===== src/rtl/saf_train_ctrl_if.sv =====
// rtl/saf_train_ctrl_if.sv - command/control bundle between host and the SAF training sequencer
// master: host side, drives start/freeze/abort/n_train and observes datapath controls and status.
// slave : sequencer side, the mirror image.
`timescale 1ns/1ps
interface saf_train_ctrl_if #(
  parameter int WIDTH      = 16,
  parameter int CNT_W      = 24,
  parameter int SPAN_WIDTH = 5,
  parameter int LIN_AW     = 5
);
  logic                  start;
  logic                  freeze;
  logic                  abort;
  logic [CNT_W-1:0]      n_train;
  logic                  dp_reset;
  logic                  lut_wr_en;
  logic [SPAN_WIDTH-1:0] lut_wr_addr;
  logic [WIDTH-1:0]      lut_wr_data;
  logic                  lin_wr_en;
  logic [LIN_AW-1:0]     lin_wr_addr;
  logic [WIDTH-1:0]      lin_wr_data;
  logic                  adapt_en;
  logic                  out_valid;
  logic                  busy;
  logic                  done;
  logic [2:0]            state;
  logic [CNT_W-1:0]      train_cnt;

  modport master (
    output start, freeze, abort, n_train,
    input  dp_reset, lut_wr_en, lut_wr_addr, lut_wr_data, lin_wr_en, lin_wr_addr, lin_wr_data,
    input  adapt_en, out_valid, busy, done, state, train_cnt
  );

  modport slave (
    input  start, freeze, abort, n_train,
    output dp_reset, lut_wr_en, lut_wr_addr, lut_wr_data, lin_wr_en, lin_wr_addr, lin_wr_data,
    output adapt_en, out_valid, busy, done, state, train_cnt
  );
endinterface


===== src/rtl/saf_train_ctrl.sv =====
// rtl/saf_train_ctrl.sv - init/flush/train sequencer for the Hammerstein SAF-LMS datapath
// Ports: clk; reset (synchronous, active-low); bus (slave modport) carrying the
// start/freeze/abort/n_train commands in and dp_reset, spline LUT and FIR tap write
// ports, adapt_en, out_valid, busy, done, state and train_cnt out. All outputs registered.
`timescale 1ns/1ps
module saf_train_ctrl #(
  parameter int L_ORD      = 32,
  parameter int Q          = 13,
  parameter int Q_ORD      = 4,
  parameter int WIDTH      = 16,
  parameter int QP         = 12,
  parameter int DelX_inv   = 2,
  parameter int FLUSH_LEN  = 6,
  parameter int CNT_W      = 24,
  parameter int SPAN_WIDTH = $clog2(Q + Q_ORD)
) (
  input logic           clk,
  input logic           reset,
  saf_train_ctrl_if.slave bus
);
  localparam int LIN_AW = $clog2(L_ORD);
  localparam int FL_W   = (FLUSH_LEN > 1) ? $clog2(FLUSH_LEN) : 1;
  localparam int SHIFT  = QP - DelX_inv;
  localparam int MID    = (Q - 1) / 2;
  localparam logic [WIDTH-1:0] TAP0 = WIDTH'(1) << QP;

  typedef enum logic [2:0] {
    S_IDLE   = 3'd0,
    S_INIT_Q = 3'd1,
    S_INIT_W = 3'd2,
    S_FLUSH  = 3'd3,
    S_TRAIN  = 3'd4,
    S_HOLD   = 3'd5
  } state_t;

  // Identity spline: control point k sits at x = (k - MID) * DelX, so y = x there.
  function automatic logic [WIDTH-1:0] lut_val(input logic [SPAN_WIDTH-1:0] k);
    logic signed [31:0] v;
    v = $signed(32'(k)) - 32'(MID);
    v = v <<< SHIFT;
    return v[WIDTH-1:0];
  endfunction

  state_t                state_q, state_d;
  logic                  lut_wr_en_q, lut_wr_en_d;
  logic [SPAN_WIDTH-1:0] lut_wr_addr_q, lut_wr_addr_d;
  logic [WIDTH-1:0]      lut_wr_data_q, lut_wr_data_d;
  logic                  lin_wr_en_q, lin_wr_en_d;
  logic [LIN_AW-1:0]     lin_wr_addr_q, lin_wr_addr_d;
  logic [WIDTH-1:0]      lin_wr_data_q, lin_wr_data_d;
  logic [FL_W-1:0]       flush_cnt_q, flush_cnt_d;
  logic [CNT_W-1:0]      train_cnt_q, train_cnt_d;
  logic [CNT_W-1:0]      n_train_q, n_train_d;
  logic                  dp_reset_q, adapt_en_q, out_valid_q, busy_q, done_q;

  always_comb begin
    state_d       = state_q;
    lut_wr_en_d   = 1'b0;
    lut_wr_addr_d = '0;
    lut_wr_data_d = '0;
    lin_wr_en_d   = 1'b0;
    lin_wr_addr_d = '0;
    lin_wr_data_d = '0;
    flush_cnt_d   = flush_cnt_q;
    train_cnt_d   = train_cnt_q;
    n_train_d     = n_train_q;

    if (bus.abort && state_q != S_IDLE) begin
      // Any write in flight is simply not issued on the next cycle.
      state_d     = S_IDLE;
      flush_cnt_d = '0;
      train_cnt_d = '0;
      n_train_d   = '0;
    end else begin
      case (state_q)
        S_IDLE: begin
          if (bus.start) begin
            state_d       = S_INIT_Q;
            lut_wr_en_d   = 1'b1;
            lut_wr_data_d = lut_val('0);
          end
        end
        S_INIT_Q: begin
          if (lut_wr_addr_q == SPAN_WIDTH'(Q - 1)) begin
            state_d       = S_INIT_W;
            lin_wr_en_d   = 1'b1;
            lin_wr_data_d = TAP0;
          end else begin
            lut_wr_en_d   = 1'b1;
            lut_wr_addr_d = lut_wr_addr_q + SPAN_WIDTH'(1);
            lut_wr_data_d = lut_val(lut_wr_addr_q + SPAN_WIDTH'(1));
          end
        end
        S_INIT_W: begin
          if (lin_wr_addr_q == LIN_AW'(L_ORD - 1)) begin
            state_d     = S_FLUSH;
            flush_cnt_d = '0;
          end else begin
            lin_wr_en_d   = 1'b1;
            lin_wr_addr_d = lin_wr_addr_q + LIN_AW'(1);
          end
        end
        S_FLUSH: begin
          if (flush_cnt_q == FL_W'(FLUSH_LEN - 1)) begin
            state_d     = S_TRAIN;
            train_cnt_d = '0;
            n_train_d   = bus.n_train;
          end else begin
            flush_cnt_d = flush_cnt_q + FL_W'(1);
          end
        end
        S_TRAIN: begin
          // The counter does not advance on the exit edge, so HOLD shows n_train-1.
          if (bus.freeze || (n_train_q != '0 && train_cnt_q == n_train_q - CNT_W'(1))) begin
            state_d = S_HOLD;
          end else if (train_cnt_q != '1) begin
            train_cnt_d = train_cnt_q + CNT_W'(1);
          end
        end
        S_HOLD: begin
          if (bus.start) begin
            state_d     = S_TRAIN;
            train_cnt_d = '0;
            n_train_d   = bus.n_train;
          end
        end
        default: state_d = S_IDLE;
      endcase
    end
  end

  always_ff @(posedge clk) begin
    if (!reset) begin
      state_q       <= S_IDLE;
      lut_wr_en_q   <= 1'b0;
      lut_wr_addr_q <= '0;
      lut_wr_data_q <= '0;
      lin_wr_en_q   <= 1'b0;
      lin_wr_addr_q <= '0;
      lin_wr_data_q <= '0;
      flush_cnt_q   <= '0;
      train_cnt_q   <= '0;
      n_train_q     <= '0;
      dp_reset_q    <= 1'b1;
      adapt_en_q    <= 1'b0;
      out_valid_q   <= 1'b0;
      busy_q        <= 1'b0;
      done_q        <= 1'b0;
    end else begin
      state_q       <= state_d;
      lut_wr_en_q   <= lut_wr_en_d;
      lut_wr_addr_q <= lut_wr_addr_d;
      lut_wr_data_q <= lut_wr_data_d;
      lin_wr_en_q   <= lin_wr_en_d;
      lin_wr_addr_q <= lin_wr_addr_d;
      lin_wr_data_q <= lin_wr_data_d;
      flush_cnt_q   <= flush_cnt_d;
      train_cnt_q   <= train_cnt_d;
      n_train_q     <= n_train_d;
      // Status flags are decoded from the next state so they line up with state_q.
      dp_reset_q    <= (state_d == S_IDLE);
      adapt_en_q    <= (state_d == S_TRAIN);
      out_valid_q   <= (state_d == S_TRAIN) || (state_d == S_HOLD);
      busy_q        <= (state_d == S_INIT_Q) || (state_d == S_INIT_W) || (state_d == S_FLUSH);
      done_q        <= (state_d == S_HOLD);
    end
  end

  assign bus.dp_reset    = dp_reset_q;
  assign bus.lut_wr_en   = lut_wr_en_q;
  assign bus.lut_wr_addr = lut_wr_addr_q;
  assign bus.lut_wr_data = lut_wr_data_q;
  assign bus.lin_wr_en   = lin_wr_en_q;
  assign bus.lin_wr_addr = lin_wr_addr_q;
  assign bus.lin_wr_data = lin_wr_data_q;
  assign bus.adapt_en    = adapt_en_q;
  assign bus.out_valid   = out_valid_q;
  assign bus.busy        = busy_q;
  assign bus.done        = done_q;
  assign bus.state       = state_q;
  assign bus.train_cnt   = train_cnt_q;
endmodule


===== src/flat_wrapper.sv =====
// flat-port wrapper written by rule: the top's interface ports become plain ports
module saf_train_ctrl_flat 
#(
  parameter int L_ORD      = 32,
  parameter int Q          = 13,
  parameter int Q_ORD      = 4,
  parameter int WIDTH      = 16,
  parameter int QP         = 12,
  parameter int DelX_inv   = 2,
  parameter int FLUSH_LEN  = 6,
  parameter int CNT_W      = 24,
  parameter int SPAN_WIDTH = $clog2(Q + Q_ORD)
)
  (clk, reset, bus_start, bus_freeze, bus_abort, bus_n_train, bus_dp_reset, bus_lut_wr_en, bus_lut_wr_addr, bus_lut_wr_data, bus_lin_wr_en, bus_lin_wr_addr, bus_lin_wr_data, bus_adapt_en, bus_out_valid, bus_busy, bus_done, bus_state, bus_train_cnt);
  saf_train_ctrl_if #(.WIDTH(WIDTH), .CNT_W(CNT_W), .SPAN_WIDTH(SPAN_WIDTH)) bus_i ();
  input logic clk;
  input logic reset;
  input wire logic [$bits(bus_i.start)-1:0] bus_start;
  input wire logic [$bits(bus_i.freeze)-1:0] bus_freeze;
  input wire logic [$bits(bus_i.abort)-1:0] bus_abort;
  input wire logic [$bits(bus_i.n_train)-1:0] bus_n_train;
  output wire logic [$bits(bus_i.dp_reset)-1:0] bus_dp_reset;
  output wire logic [$bits(bus_i.lut_wr_en)-1:0] bus_lut_wr_en;
  output wire logic [$bits(bus_i.lut_wr_addr)-1:0] bus_lut_wr_addr;
  output wire logic [$bits(bus_i.lut_wr_data)-1:0] bus_lut_wr_data;
  output wire logic [$bits(bus_i.lin_wr_en)-1:0] bus_lin_wr_en;
  output wire logic [$bits(bus_i.lin_wr_addr)-1:0] bus_lin_wr_addr;
  output wire logic [$bits(bus_i.lin_wr_data)-1:0] bus_lin_wr_data;
  output wire logic [$bits(bus_i.adapt_en)-1:0] bus_adapt_en;
  output wire logic [$bits(bus_i.out_valid)-1:0] bus_out_valid;
  output wire logic [$bits(bus_i.busy)-1:0] bus_busy;
  output wire logic [$bits(bus_i.done)-1:0] bus_done;
  output wire logic [$bits(bus_i.state)-1:0] bus_state;
  output wire logic [$bits(bus_i.train_cnt)-1:0] bus_train_cnt;
  assign bus_i.start = bus_start;
  assign bus_i.freeze = bus_freeze;
  assign bus_i.abort = bus_abort;
  assign bus_i.n_train = bus_n_train;
  assign bus_dp_reset = bus_i.dp_reset;
  assign bus_lut_wr_en = bus_i.lut_wr_en;
  assign bus_lut_wr_addr = bus_i.lut_wr_addr;
  assign bus_lut_wr_data = bus_i.lut_wr_data;
  assign bus_lin_wr_en = bus_i.lin_wr_en;
  assign bus_lin_wr_addr = bus_i.lin_wr_addr;
  assign bus_lin_wr_data = bus_i.lin_wr_data;
  assign bus_adapt_en = bus_i.adapt_en;
  assign bus_out_valid = bus_i.out_valid;
  assign bus_busy = bus_i.busy;
  assign bus_done = bus_i.done;
  assign bus_state = bus_i.state;
  assign bus_train_cnt = bus_i.train_cnt;
  saf_train_ctrl #(.L_ORD(L_ORD), .Q(Q), .Q_ORD(Q_ORD), .WIDTH(WIDTH), .QP(QP), .DelX_inv(DelX_inv), .FLUSH_LEN(FLUSH_LEN), .CNT_W(CNT_W), .SPAN_WIDTH(SPAN_WIDTH)) u_core (.clk(clk), .reset(reset), .bus(bus_i));
endmodule

===== config.mk =====
export PLATFORM = ihp-sg13g2
export DESIGN_NAME = saf_train_ctrl_flat
export DESIGN_NICKNAME = d
export VERILOG_FILES = /design/src/rtl/saf_train_ctrl_if.sv /design/src/rtl/saf_train_ctrl.sv /design/src/flat_wrapper.sv
export SDC_FILE = /design/constraint.sdc
export NUM_CORES = 1
export LEC_CHECK = 0
export ABC_AREA = 1
export BUFFER_PORTS_ARGS = -buffer_cell sg13g2_buf_4
export CAP_MARGIN = 10
export CORE_MARGIN = 17
export CORE_UTILIZATION = 45
export DETAILED_ROUTE_END_ITERATION = 10
export GPL_ROUTABILITY_DRIVEN = 0
export PLACE_DENSITY = 0.66
export SYNTH_ARGS = -nofsm -noshare
export SYNTH_HDL_FRONTEND = slang
export SYNTH_SLANG_ARGS = --single-unit

===== constraint.sdc =====
create_clock -name clk -period 4.1 [get_ports clk]
set_input_delay 0.205 -clock clk [delete_from_list [all_inputs] [get_ports clk]]
set_output_delay 0.205 -clock clk [all_outputs]
set_load 0.01 [all_outputs]

==> results.json, run 1 <==
{
  "cts_tree": "done",
  "routed-wl-metal4_um": 212,
  "cp-startpoint": "u_core.n_train_q[1]",
  "antenna_found_initial": 0,
  "grt_max_degree": 17,
  "core.rowCount": 36,
  "cp_max_fo": 8,
  "clk_latency_ps": 300,
  "drtIter0Drc": 174,
  "tightest_slew_ps": 321,
  "placed_area_um2": 10200,
  "power_density_nw_per_um2": 176,
  "reg2reg_from": "u_core.n_train_q[1]",
  "portBuffers": 79,
  "grt_pass1_wl_mm": 26.2,
  "status": "finished with violations",
  "drive_gt1_share_pct": 25.2,
  "crit_required_ps": 4280,
  "max_freq_mhz": 309,
  "metal2_length_mm": 8.80,
  "synth_mux_area_share_pct": 0,
  "irDropWorstVdd_mv": 3.59,
  "syn2layout_area_growth_pct": 26.4,
  "layout_commonest_cell": "nand2_1",
  "end_kind": "flop",
  "synth-simple-area-share_pct": 30.4,
  "via_count": 4054,
  "drtAntennaViolNets": 0,
  "finalClockSkew_ps": 6.86,
  "die_h_um": 173,
  "slew_violations": 0,
  "tns_ps": 0,
  "cts-resized-gates": 0,
  "cts_max_level": 4,
  "synth.distinct_cells": 31,
  "relSlewSlack_pct": 87.2,
  "dp_slack_ps": 912,
  "maxCapViolations": 0,
  "ioPinCount": 105,
  "dp_hpwl_mm": 13.3,
  "worst_slack_ps": 865,
  "setup_viol": 0,
  "ys_warn_count": 1,
  "nets": 826,
  "ys_ff_latch": 77,
  "wl_metal3_mm": 7.38,
  "yosys-top-cells-area": "dfrbpq_1 43%, nand2_1 7.6%, nand2_2 6.8%, a21oi_1 5.4%, inv_1 4.8%",
  "die-area_um2": 29900,
  "clk_path_buf_depth": 2,
  "crit_arrival_ps": 3410,
  "yosys.area.top_type_share_pct": 43.3,
  "core_um2": 18900,
  "instances_no_fill": 798,
  "synth-compound-area-share_pct": 11.6,
  "crit_type": "flop to flop",
  "die_width_um": 173,
  "hold_path_class": "input port to flop",
  "dpl.cell_count": 778,
  "synth_area_um2": 8700,
  "tapCellCount": 0,
  "synth_top_area_cell": "dfrbpq_1",
  "p_leak_nw": 562,
  "start_util_pct": 46.1,
  "rsz0062_at_grt": "false",
  "period_share_pct": 78.9,
  "layout_common_cells": "91 x nand2_1, 79 x inv_1, 79 x buf_4",
  "first_global_vias": 4121,
  "cts_buffers": 17,
  "grt_usage_pct": 7.57,
  "n_fill_cell": 1051,
  "synth_xor_area_share_pct": 4.00,
  "drc": 0,
  "cts_sinks": 77,
  "first_pass_iters": 4,
  "overflow": 0,
  "violations": "max-fanout violations",
  "seq_area_frac_synth_pct": 43.3,
  "totalWireLength_mm": 16.4,
  "hold_viol_final": 0,
  "period_needed_ps": 3230,
  "cts_hold_buf": 0,
  "timing.hold.ws_ps": 73.7,
  "synthCells": 621,
  "postSynthAreaPerCell_um2": 14.0,
  "fin_area_um2": 11000,
  "vias_per_cell": 5.08,
  "antenna_cells": 0,
  "cp-start-kind": "flop",
  "avgRoutedWirePerCell_um": 20.5,
  "top_layer": "Metal4",
  "drv_fanout": 1,
  "clk_pin_slew_ps": 30,
  "clockRootBuffer": "buf_8",
  "synth_comb_area_leader": "simple AND/OR/NAND/NOR gates",
  "min_from": "bus_n_train[22]",
  "cts_setup_buffers": 0
}
==> worst max-delay path: stages (launching register included) <==
cell and delay (ps):
dfrbpq_1 210, nor2_2 80, nand4_1 200, nor3_2 230
nand4_1 260, nor3_2 220, nand4_1 300, nor2_2 200
nand3_1 210, xnor2_1 150, xnor2_1 120, nand3_1 120
nand2_2 50, nand2_2 90, nand2_2 90, buf_1 160
buf_1 250, nand2_2 90, nand2_2 50, nor2_2 30
==> flip-flops by register name, summed over array words and instances (netlist names), 2 cells and up <==
signal / cells
u_core.bus.lut_wr_addr: 5
u_core.flush_cnt_q: 3
u_core.bus.train_cnt: 24
u_core.bus.lin_wr_addr: 5
u_core.n_train_q: 24
u_core.bus.lut_wr_data: 6
u_core.bus.state: 2
==> metrics by stage <==
step	total power, mW	utilization (%)
floorplan	1.08	-
global placement	1.11	54.2
detailed placement	1.11	54.2
CTS	1.95	58.3
global route	1.99	58.3
finish	1.93	58.3
==> per-layer routing <==
metal	GRT usage (%)	vias up
Metal1	-	2253
Metal2	19.0	1753
Metal3	12.1	48
Metal4	0	0
Metal5	0	-
==> logic make-up after synthesis <==
kind of cell    count (synthesis)
buf+inv                       120
simple gates                  299
other cells                     2
flops                          77
xor+xnor                       24
compound gates                 99
==> cell type report <==
type                            count  area [um2]  share of cell area, %
Clock inverter                      3        16.3                  0.148
Timing Repair Buffer              100        1300                   11.8
Tie cell                          102         740                   6.73
Clock buffer                       17         749                   6.81
Inverter                           77         421                   3.83
Sequential cell                    77        3770                   34.3
Multi-Input combinational cell    422        4000                   36.4
==> cells in the mapped netlist, drive strengths merged <==
master and instances:
nand4 5, or2 1, tiehi 1, inv 77, dfrbpq 77, buf 43, nor3 19, nor4 1
nand2 145, and2 1, a21oi 71, tielo 1, nor2b 9, nand3b 2, nand3 27, o21ai 26
nor2 82, and3 1, a22oi 2, xor2 1, xnor2 23, nand2b 6
==> report_power, final <==
group,internal (mW),switching [mW]
Clock,0.585,0.247
Sequential,1.03,0.00305
Combinational,0.0287,0.0430
==> final timing paths <==
| kind | endpoint | slack [ps] | cells past startpoint |
|---|---|---|---|
| worst min register to register | u_core.bus.lin_wr_addr[0] | 290 | 1 |
| worst max-delay path | u_core.bus.train_cnt[3] | 870 | 19 |
| worst max register to register | u_core.bus.train_cnt[3] | 870 | 19 |
| worst min-delay path | u_core.n_train_q[22] | 70 | 3 |
(Power assumes the default switching activity.)
==> run 2: changes to the inputs <==
--- a/config.mk
+++ b/config.mk
@@ -12,7 +12,7 @@
 export CORE_UTILIZATION = 45
 export DETAILED_ROUTE_END_ITERATION = 10
 export GPL_ROUTABILITY_DRIVEN = 0
-export PLACE_DENSITY = 0.66
+export PLACE_DENSITY = 0.68
 export SYNTH_ARGS = -nofsm -noshare
 export SYNTH_HDL_FRONTEND = slang
 export SYNTH_SLANG_ARGS = --single-unit
==> constraint.sdc (replaced) <==
create_clock -name clk -period 2.89 [get_ports clk]
set_input_delay 0.1445 -clock clk [delete_from_list [all_inputs] [get_ports clk]]
set_output_delay 0.1445 -clock clk [all_outputs]
set_load 0.01 [all_outputs]
==> run 2 against run 1 <==
Effect of this change: register-to-register slack lost 590 ps; worst setup slack worse by 590 ps; global-route usage down 0.091 points; highest routed layer unchanged; the flow still finishes with violations (max-fanout violations); largest power group unchanged; total power is 42% higher.
==> results.json, run 2 (synthesis gave the netlist of run 1 again) <==
{
  "vias_per_cell": 5.07,
  "tightest_slew_ps": 355,
  "cts_tree": "done",
  "nets": 839,
  "instances_no_fill": 811,
  "start_util_pct": 46.1,
  "irDropWorstVdd_mv": 6.34,
  "status": "finished with violations",
  "dp_slack_ps": 155,
  "via_count": 4108,
  "die_width_um": 173,
  "clk_path_buf_depth": 2,
  "totalWireLength_mm": 16.2,
  "syn2layout_area_growth_pct": 28.1,
  "power_frac_comb_pct": 3.7,
  "fin_util_pct": 59.1,
  "dpl.cell_count": 787,
  "hold_path_class": "input port to flop",
  "drv_fanout": 1,
  "portBuffers": 79,
  "end_kind": "flop",
  "die-area_um2": 29900,
  "core.rowCount": 36,
  "layout_common_cells": "91 x nand2_1, 84 x buf_4, 79 x inv_1",
  "cts_buffers": 17,
  "violations": "max-fanout violations",
  "avgRoutedWirePerCell_um": 20.0,
  "tapCellCount": 0,
  "power_density_nw_per_um2": 246,
  "layout_commonest_cell": "nand2_1",
  "max_freq_mhz": 382,
  "r2r-end": "u_core.bus.train_cnt[10]",
  "min_to": "u_core.n_train_q[6]",
  "routed-wl-metal4_um": 229,
  "antenna_found_initial": 0,
  "maxCapViolations": 0,
  "clk_latency_ps": 290,
  "clk_pin_slew_ps": 30,
  "clkPwrFrac_pct": 43.0,
  "holdPathStages": 3,
  "drc": 0,
  "crit_arrival_ps": 2800,
  "relSlewSlack_pct": 85.8,
  "finalClockSkew_ps": 6.19,
  "switching_power_uw": 415,
  "swShare_pct": 15.1,
  "drive_gt1_share_pct": 26.0,
  "first_pass_iters": 4,
  "slew_violations": 0,
  "min_from": "bus_n_train[6]",
  "wl_metal3_mm": 7.11,
  "hold_viol_final": 0,
  "drtAntennaViolNets": 0,
  "timing.hold.ws_ps": 14.5,
  "cp-startpoint": "u_core.bus.train_cnt[1]",
  "cp_max_fo": 8,
  "period_needed_ps": 2620,
  "drtIter0Drc": 156,
  "setup_viol": 0,
  "grt_max_degree": 17,
  "core_um2": 18900,
  "die_h_um": 173,
  "grt_usage_pct": 7.48,
  "overflow": 0,
  "p_seq_share_pct": 53.3,
  "first_global_vias": 4180,
  "cts_sinks": 77,
  "metal2_length_mm": 8.90,
  "clockRootBuffer": "buf_8",
  "crit_type": "flop to flop",
  "p_leak_nw": 552,
  "period_share_pct": 90.6,
  "grt_pass1_wl_mm": 26.0,
  "worst_slack_ps": 270,
  "p_int_mw": 2.33,
  "cts_max_level": 4,
  "dp_hpwl_mm": 13.2,
  "r2r_cells": 24,
  "crit_required_ps": 3070,
  "reg2reg_setup_slack_ps": 270,
  "antenna_cells": 0,
  "cp-start-kind": "flop",
  "ioPinCount": 105,
  "reg2reg_from": "u_core.bus.train_cnt[1]"
}
==> run 2: cell count changes in the layout (fill, tap and decap cells not counted), sizes merged <==
cell         previous run  this run
buf                   117       129
dlygate4sd3             0         1
==> run 2: how the worst max path moves through the flow <==
stage	end	slack, ps	cells past startpoint
after global routing	u_core.bus.train_cnt[14]	-30	24
after global placement	u_core.bus.train_cnt[7]	280	24
final	u_core.bus.train_cnt[10]	270	24
after detailed placement	u_core.bus.train_cnt[10]	150	24
after floorplan	u_core.bus.train_cnt[21]	470	24
after CTS	u_core.bus.train_cnt[22]	120	23
==> run 2: critical path: stages, from the launching register on <==
cell      delay (ps)
dfrbpq_1         240
nand3_1          180
nor2_2           100
nand2_2           90
nor2_2            80
nand2_2           90
nor2_2            80
nand2_2           80
nor2_2            70
nand2_2           80
nor2_2            80
nand2_2           90
nor3_2           120
nand2_2           80
nor2_1           100
nand2_2           80
nor3_2           120
nand4_1          140
nor3_1           110
nor2_1           100
nand2_2          100
buf_4            150
nand2_2           60
nand2_2           40
nor2_2            30
==> run 2: area by class of cell <==
| class | instances | area (um2) |
|---|---|---|
| flip-flops and latches | 77 | 3770 |
| clock inverters | 3 | 16.3 |
| inverters | 77 | 421 |
| tie cells | 102 | 740 |
| multi-input cells | 422 | 4010 |
| clock buffers | 17 | 749 |
| repair buffers | 113 | 1440 |
| fillers | 1062 | 7730 |
==> run 2: metrics by stage <==
stage               power [mW]  TNS (ps)  cell area [um2]
floorplan                 1.53         0             9430
global placement          1.57         0            10300
detailed placement        1.57         0            10300
CTS                       2.77         0            11100
global route              2.82      -303            11200
finish                    2.74         0            11200
==> run 2: metal layers <==
layer   vias up  part of all wire, %  track usage (%)
Metal1     2277                    -                -
Metal4        0                  1.4                0
Metal2     1785                   55             18.7
Metal3       46                   44             12.0
Metal5        -                    0                0
==> run 2: power by group through the flow <==
| stage | clock network [mW] | logic, mW | registers [mW] |
|---|---|---|---|
| global placement | 0 | 0.0977 | 1.47 |
| floorplan | 0 | 0.0568 | 1.48 |
| global route | 1.25 | 0.114 | 1.46 |
| detailed placement | 0 | 0.0985 | 1.47 |
| CTS | 1.21 | 0.0996 | 1.46 |
| finish | 1.18 | 0.101 | 1.46 |
==> run 2: what timing repair did <==
item	in CTS	in global routing
hold buffers	1	0
hold endpoints to repair	1	0
setup buffers	0	3
setup endpoints to repair	0	23
resized for setup	0	9
==> run 3: changes to the inputs <==
--- a/config.mk
+++ b/config.mk
@@ -8,11 +8,10 @@
 export ABC_AREA = 1
 export BUFFER_PORTS_ARGS = -buffer_cell sg13g2_buf_4
 export CAP_MARGIN = 10
-export CORE_MARGIN = 17
-export CORE_UTILIZATION = 45
+export CORE_UTILIZATION = 40
 export DETAILED_ROUTE_END_ITERATION = 10
 export GPL_ROUTABILITY_DRIVEN = 0
-export PLACE_DENSITY = 0.68
+export PLACE_DENSITY = 0.62
 export SYNTH_ARGS = -nofsm -noshare
 export SYNTH_HDL_FRONTEND = slang
 export SYNTH_SLANG_ARGS = --single-unit
==> run 3 against run 2 <==
Effect of this change: the flow still finishes with violations (max-fanout violations); sequential share of layout area down 0.68 points; clock power about the same; worst hold slack better by 1.9 ps; largest power group unchanged; largest cell class unchanged; combinational power barely moved; count of clock-buffer cells in the layout is the same.
==> results.json, run 3 (synthesis gave the netlist of run 1 again) <==
{
  "status": "finished with violations",
  "violations": "max-fanout violations",
  "max_stage_delay_ps": 210,
  "maxCapViolations": 0,
  "power_density_nw_per_um2": 242,
  "overflow": 0,
  "top_layer": "Metal4",
  "tns_ps": 0,
  "syn2layout_area_growth_pct": 31.0,
  "start_util_pct": 41.2,
  "nets": 866,
  "period_share_pct": 94.1,
  "grt_max_degree": 17,
  "tightest_slew_ps": 304,
  "cts_sinks": 77,
  "switching_power_uw": 421,
  "drive_gt1_share_pct": 25.5,
  "end_kind": "flop",
  "cp_max_fo": 5,
  "drc": 0,
  "antenna_found_initial": 0,
  "via_count": 4154,
  "finalClockSkew_ps": 3.85,
  "core.rowCount": 38,
  "clkPwrFrac_pct": 43.1,
  "cts_buffers": 17,
  "clk_pin_slew_ps": 30,
  "tapCellCount": 0,
  "p_leak_nw": 679,
  "die_h_um": 182,
  "swShare_pct": 15.3,
  "n_fill_cell": 1228,
  "multiInputGateArea_um2": 4020,
  "clockRootBuffer": "buf_8",
  "hold_path_class": "input port to flop",
  "p_int_mw": 2.33,
  "irDropWorstVdd_mv": 4.46,
  "cts_tree": "done",
  "grt_pass1_wl_mm": 26.5,
  "drv_fanout": 1,
  "metal2_length_mm": 8.97,
  "layout_common_cells": "91 x nand2_1, 82 x buf_4, 79 x inv_1",
  "crit_type": "flop to flop",
  "crit_top_cell": "buf_1",
  "portBuffers": 79,
  "drtIter0Drc": 180,
  "timing.hold.ws_ps": 16.4,
  "ff_latch_area_um2": 3780,
  "avgRoutedWirePerCell_um": 20.2,
  "period_needed_ps": 2720,
  "die-area_um2": 33300,
  "max_freq_mhz": 368,
  "antenna_cells": 0,
  "totalWireLength_mm": 16.9,
  "routed-wl-metal4_um": 406,
  "slew_violations": 0,
  "layout_commonest_cell": "nand2_1",
  "power_frac_comb_pct": 3.8,
  "core_um2": 21100,
  "dp_hpwl_mm": 13.6,
  "hold_viol_final": 0,
  "cts_max_level": 4,
  "first_pass_iters": 4,
  "slowest_stage": "dfrbpq_2",
  "vias_per_cell": 4.96,
  "relSlewSlack_pct": 87.9,
  "drtAntennaViolNets": 0,
  "first_global_vias": 4215,
  "crit_required_ps": 3070,
  "ioPinCount": 105,
  "die_width_um": 182,
  "p_seq_share_pct": 53.1,
  "grt_usage_pct": 6.92,
  "clk_path_buf_depth": 2,
  "setup_viol": 0,
  "cp-start-kind": "flop",
  "crit_arrival_ps": 2900,
  "clk_latency_ps": 290,
  "wl_metal3_mm": 7.53
}
run 3: cell count changes in the layout (fill, tap and decap cells not counted), sizes merged:
| cell | delta |
|---|---|
| buf | +25 |
| dlygate4sd3 | +2 |
run 3: area by class of cell:
class / instances / area share, %
tie: 102 / 6.50
clock inverter: 3 / 0.143
multi-input combinational: 422 / 35.3
sequential: 77 / 33.1
timing repair buffer: 140 / 14.7
inverter: 77 / 3.69
clock buffer: 17 / 6.58
run 3: stage by stage:
step / cells / total power, mW / setup WS, ps / utilization, % / area, um2
2_1_floorplan: 721 / 1.53 / 474 / - / 9430
3_5_place_dp: 787 / 1.57 / 51.6 / 48.9 / 10300
5_1_grt: 838 / 2.83 / -63.5 / 54.0 / 11400
4_1_cts: 808 / 2.77 / 31.1 / 52.6 / 11100
6_report: 838 / 2.75 / 170 / 54.0 / 11400
3_3_place_gp: 787 / 1.57 / 206 / 48.9 / 10300
run 3: metal layers:
layer,vias to the layer above,track usage (%)
Metal4,0,0.0135
Metal3,69,11.3
Metal5,-,0
Metal1,2327,-
Metal2,1758,17.0
run 3: worst paths after layout:
kind	from	endpoint	slack, ps	depth (start not counted)
worst min-delay path	bus_n_train[15]	u_core.n_train_q[15]	20	3
worst max register to register	u_core.bus.train_cnt[1]	u_core.bus.train_cnt[14]	170	32
worst max-delay path	u_core.bus.train_cnt[1]	u_core.bus.train_cnt[14]	170	32
worst min register to register	u_core.bus.lin_wr_addr[0]	u_core.bus.lin_wr_addr[0]	290	1
run 3: power groups by stage:
stage,registers (mW),logic [mW],clock network (mW)
after floorplan,1.48,0.0568,0
after global placement,1.47,0.0982,0
after detailed placement,1.47,0.0992,0
after CTS,1.46,0.101,1.21
after global routing,1.46,0.117,1.25
final,1.46,0.103,1.19
run 3: critical path: cells and delay by family (launching register included):
kind                   cells  cell delay [ps]
AO/OA/AOI/OAI              1               80
buffers and inverters     17             1150
flip-flops                 1              210
AND/OR/NAND/NOR           14             1160
run 3: what timing repair did:
action	4_1_cts	5_1_grt
endpoints found under the hold margin	1	2
setup buffers	0	28
gates resized for setup	0	13
setup endpoints to repair	0	23
hold buffers	1	2
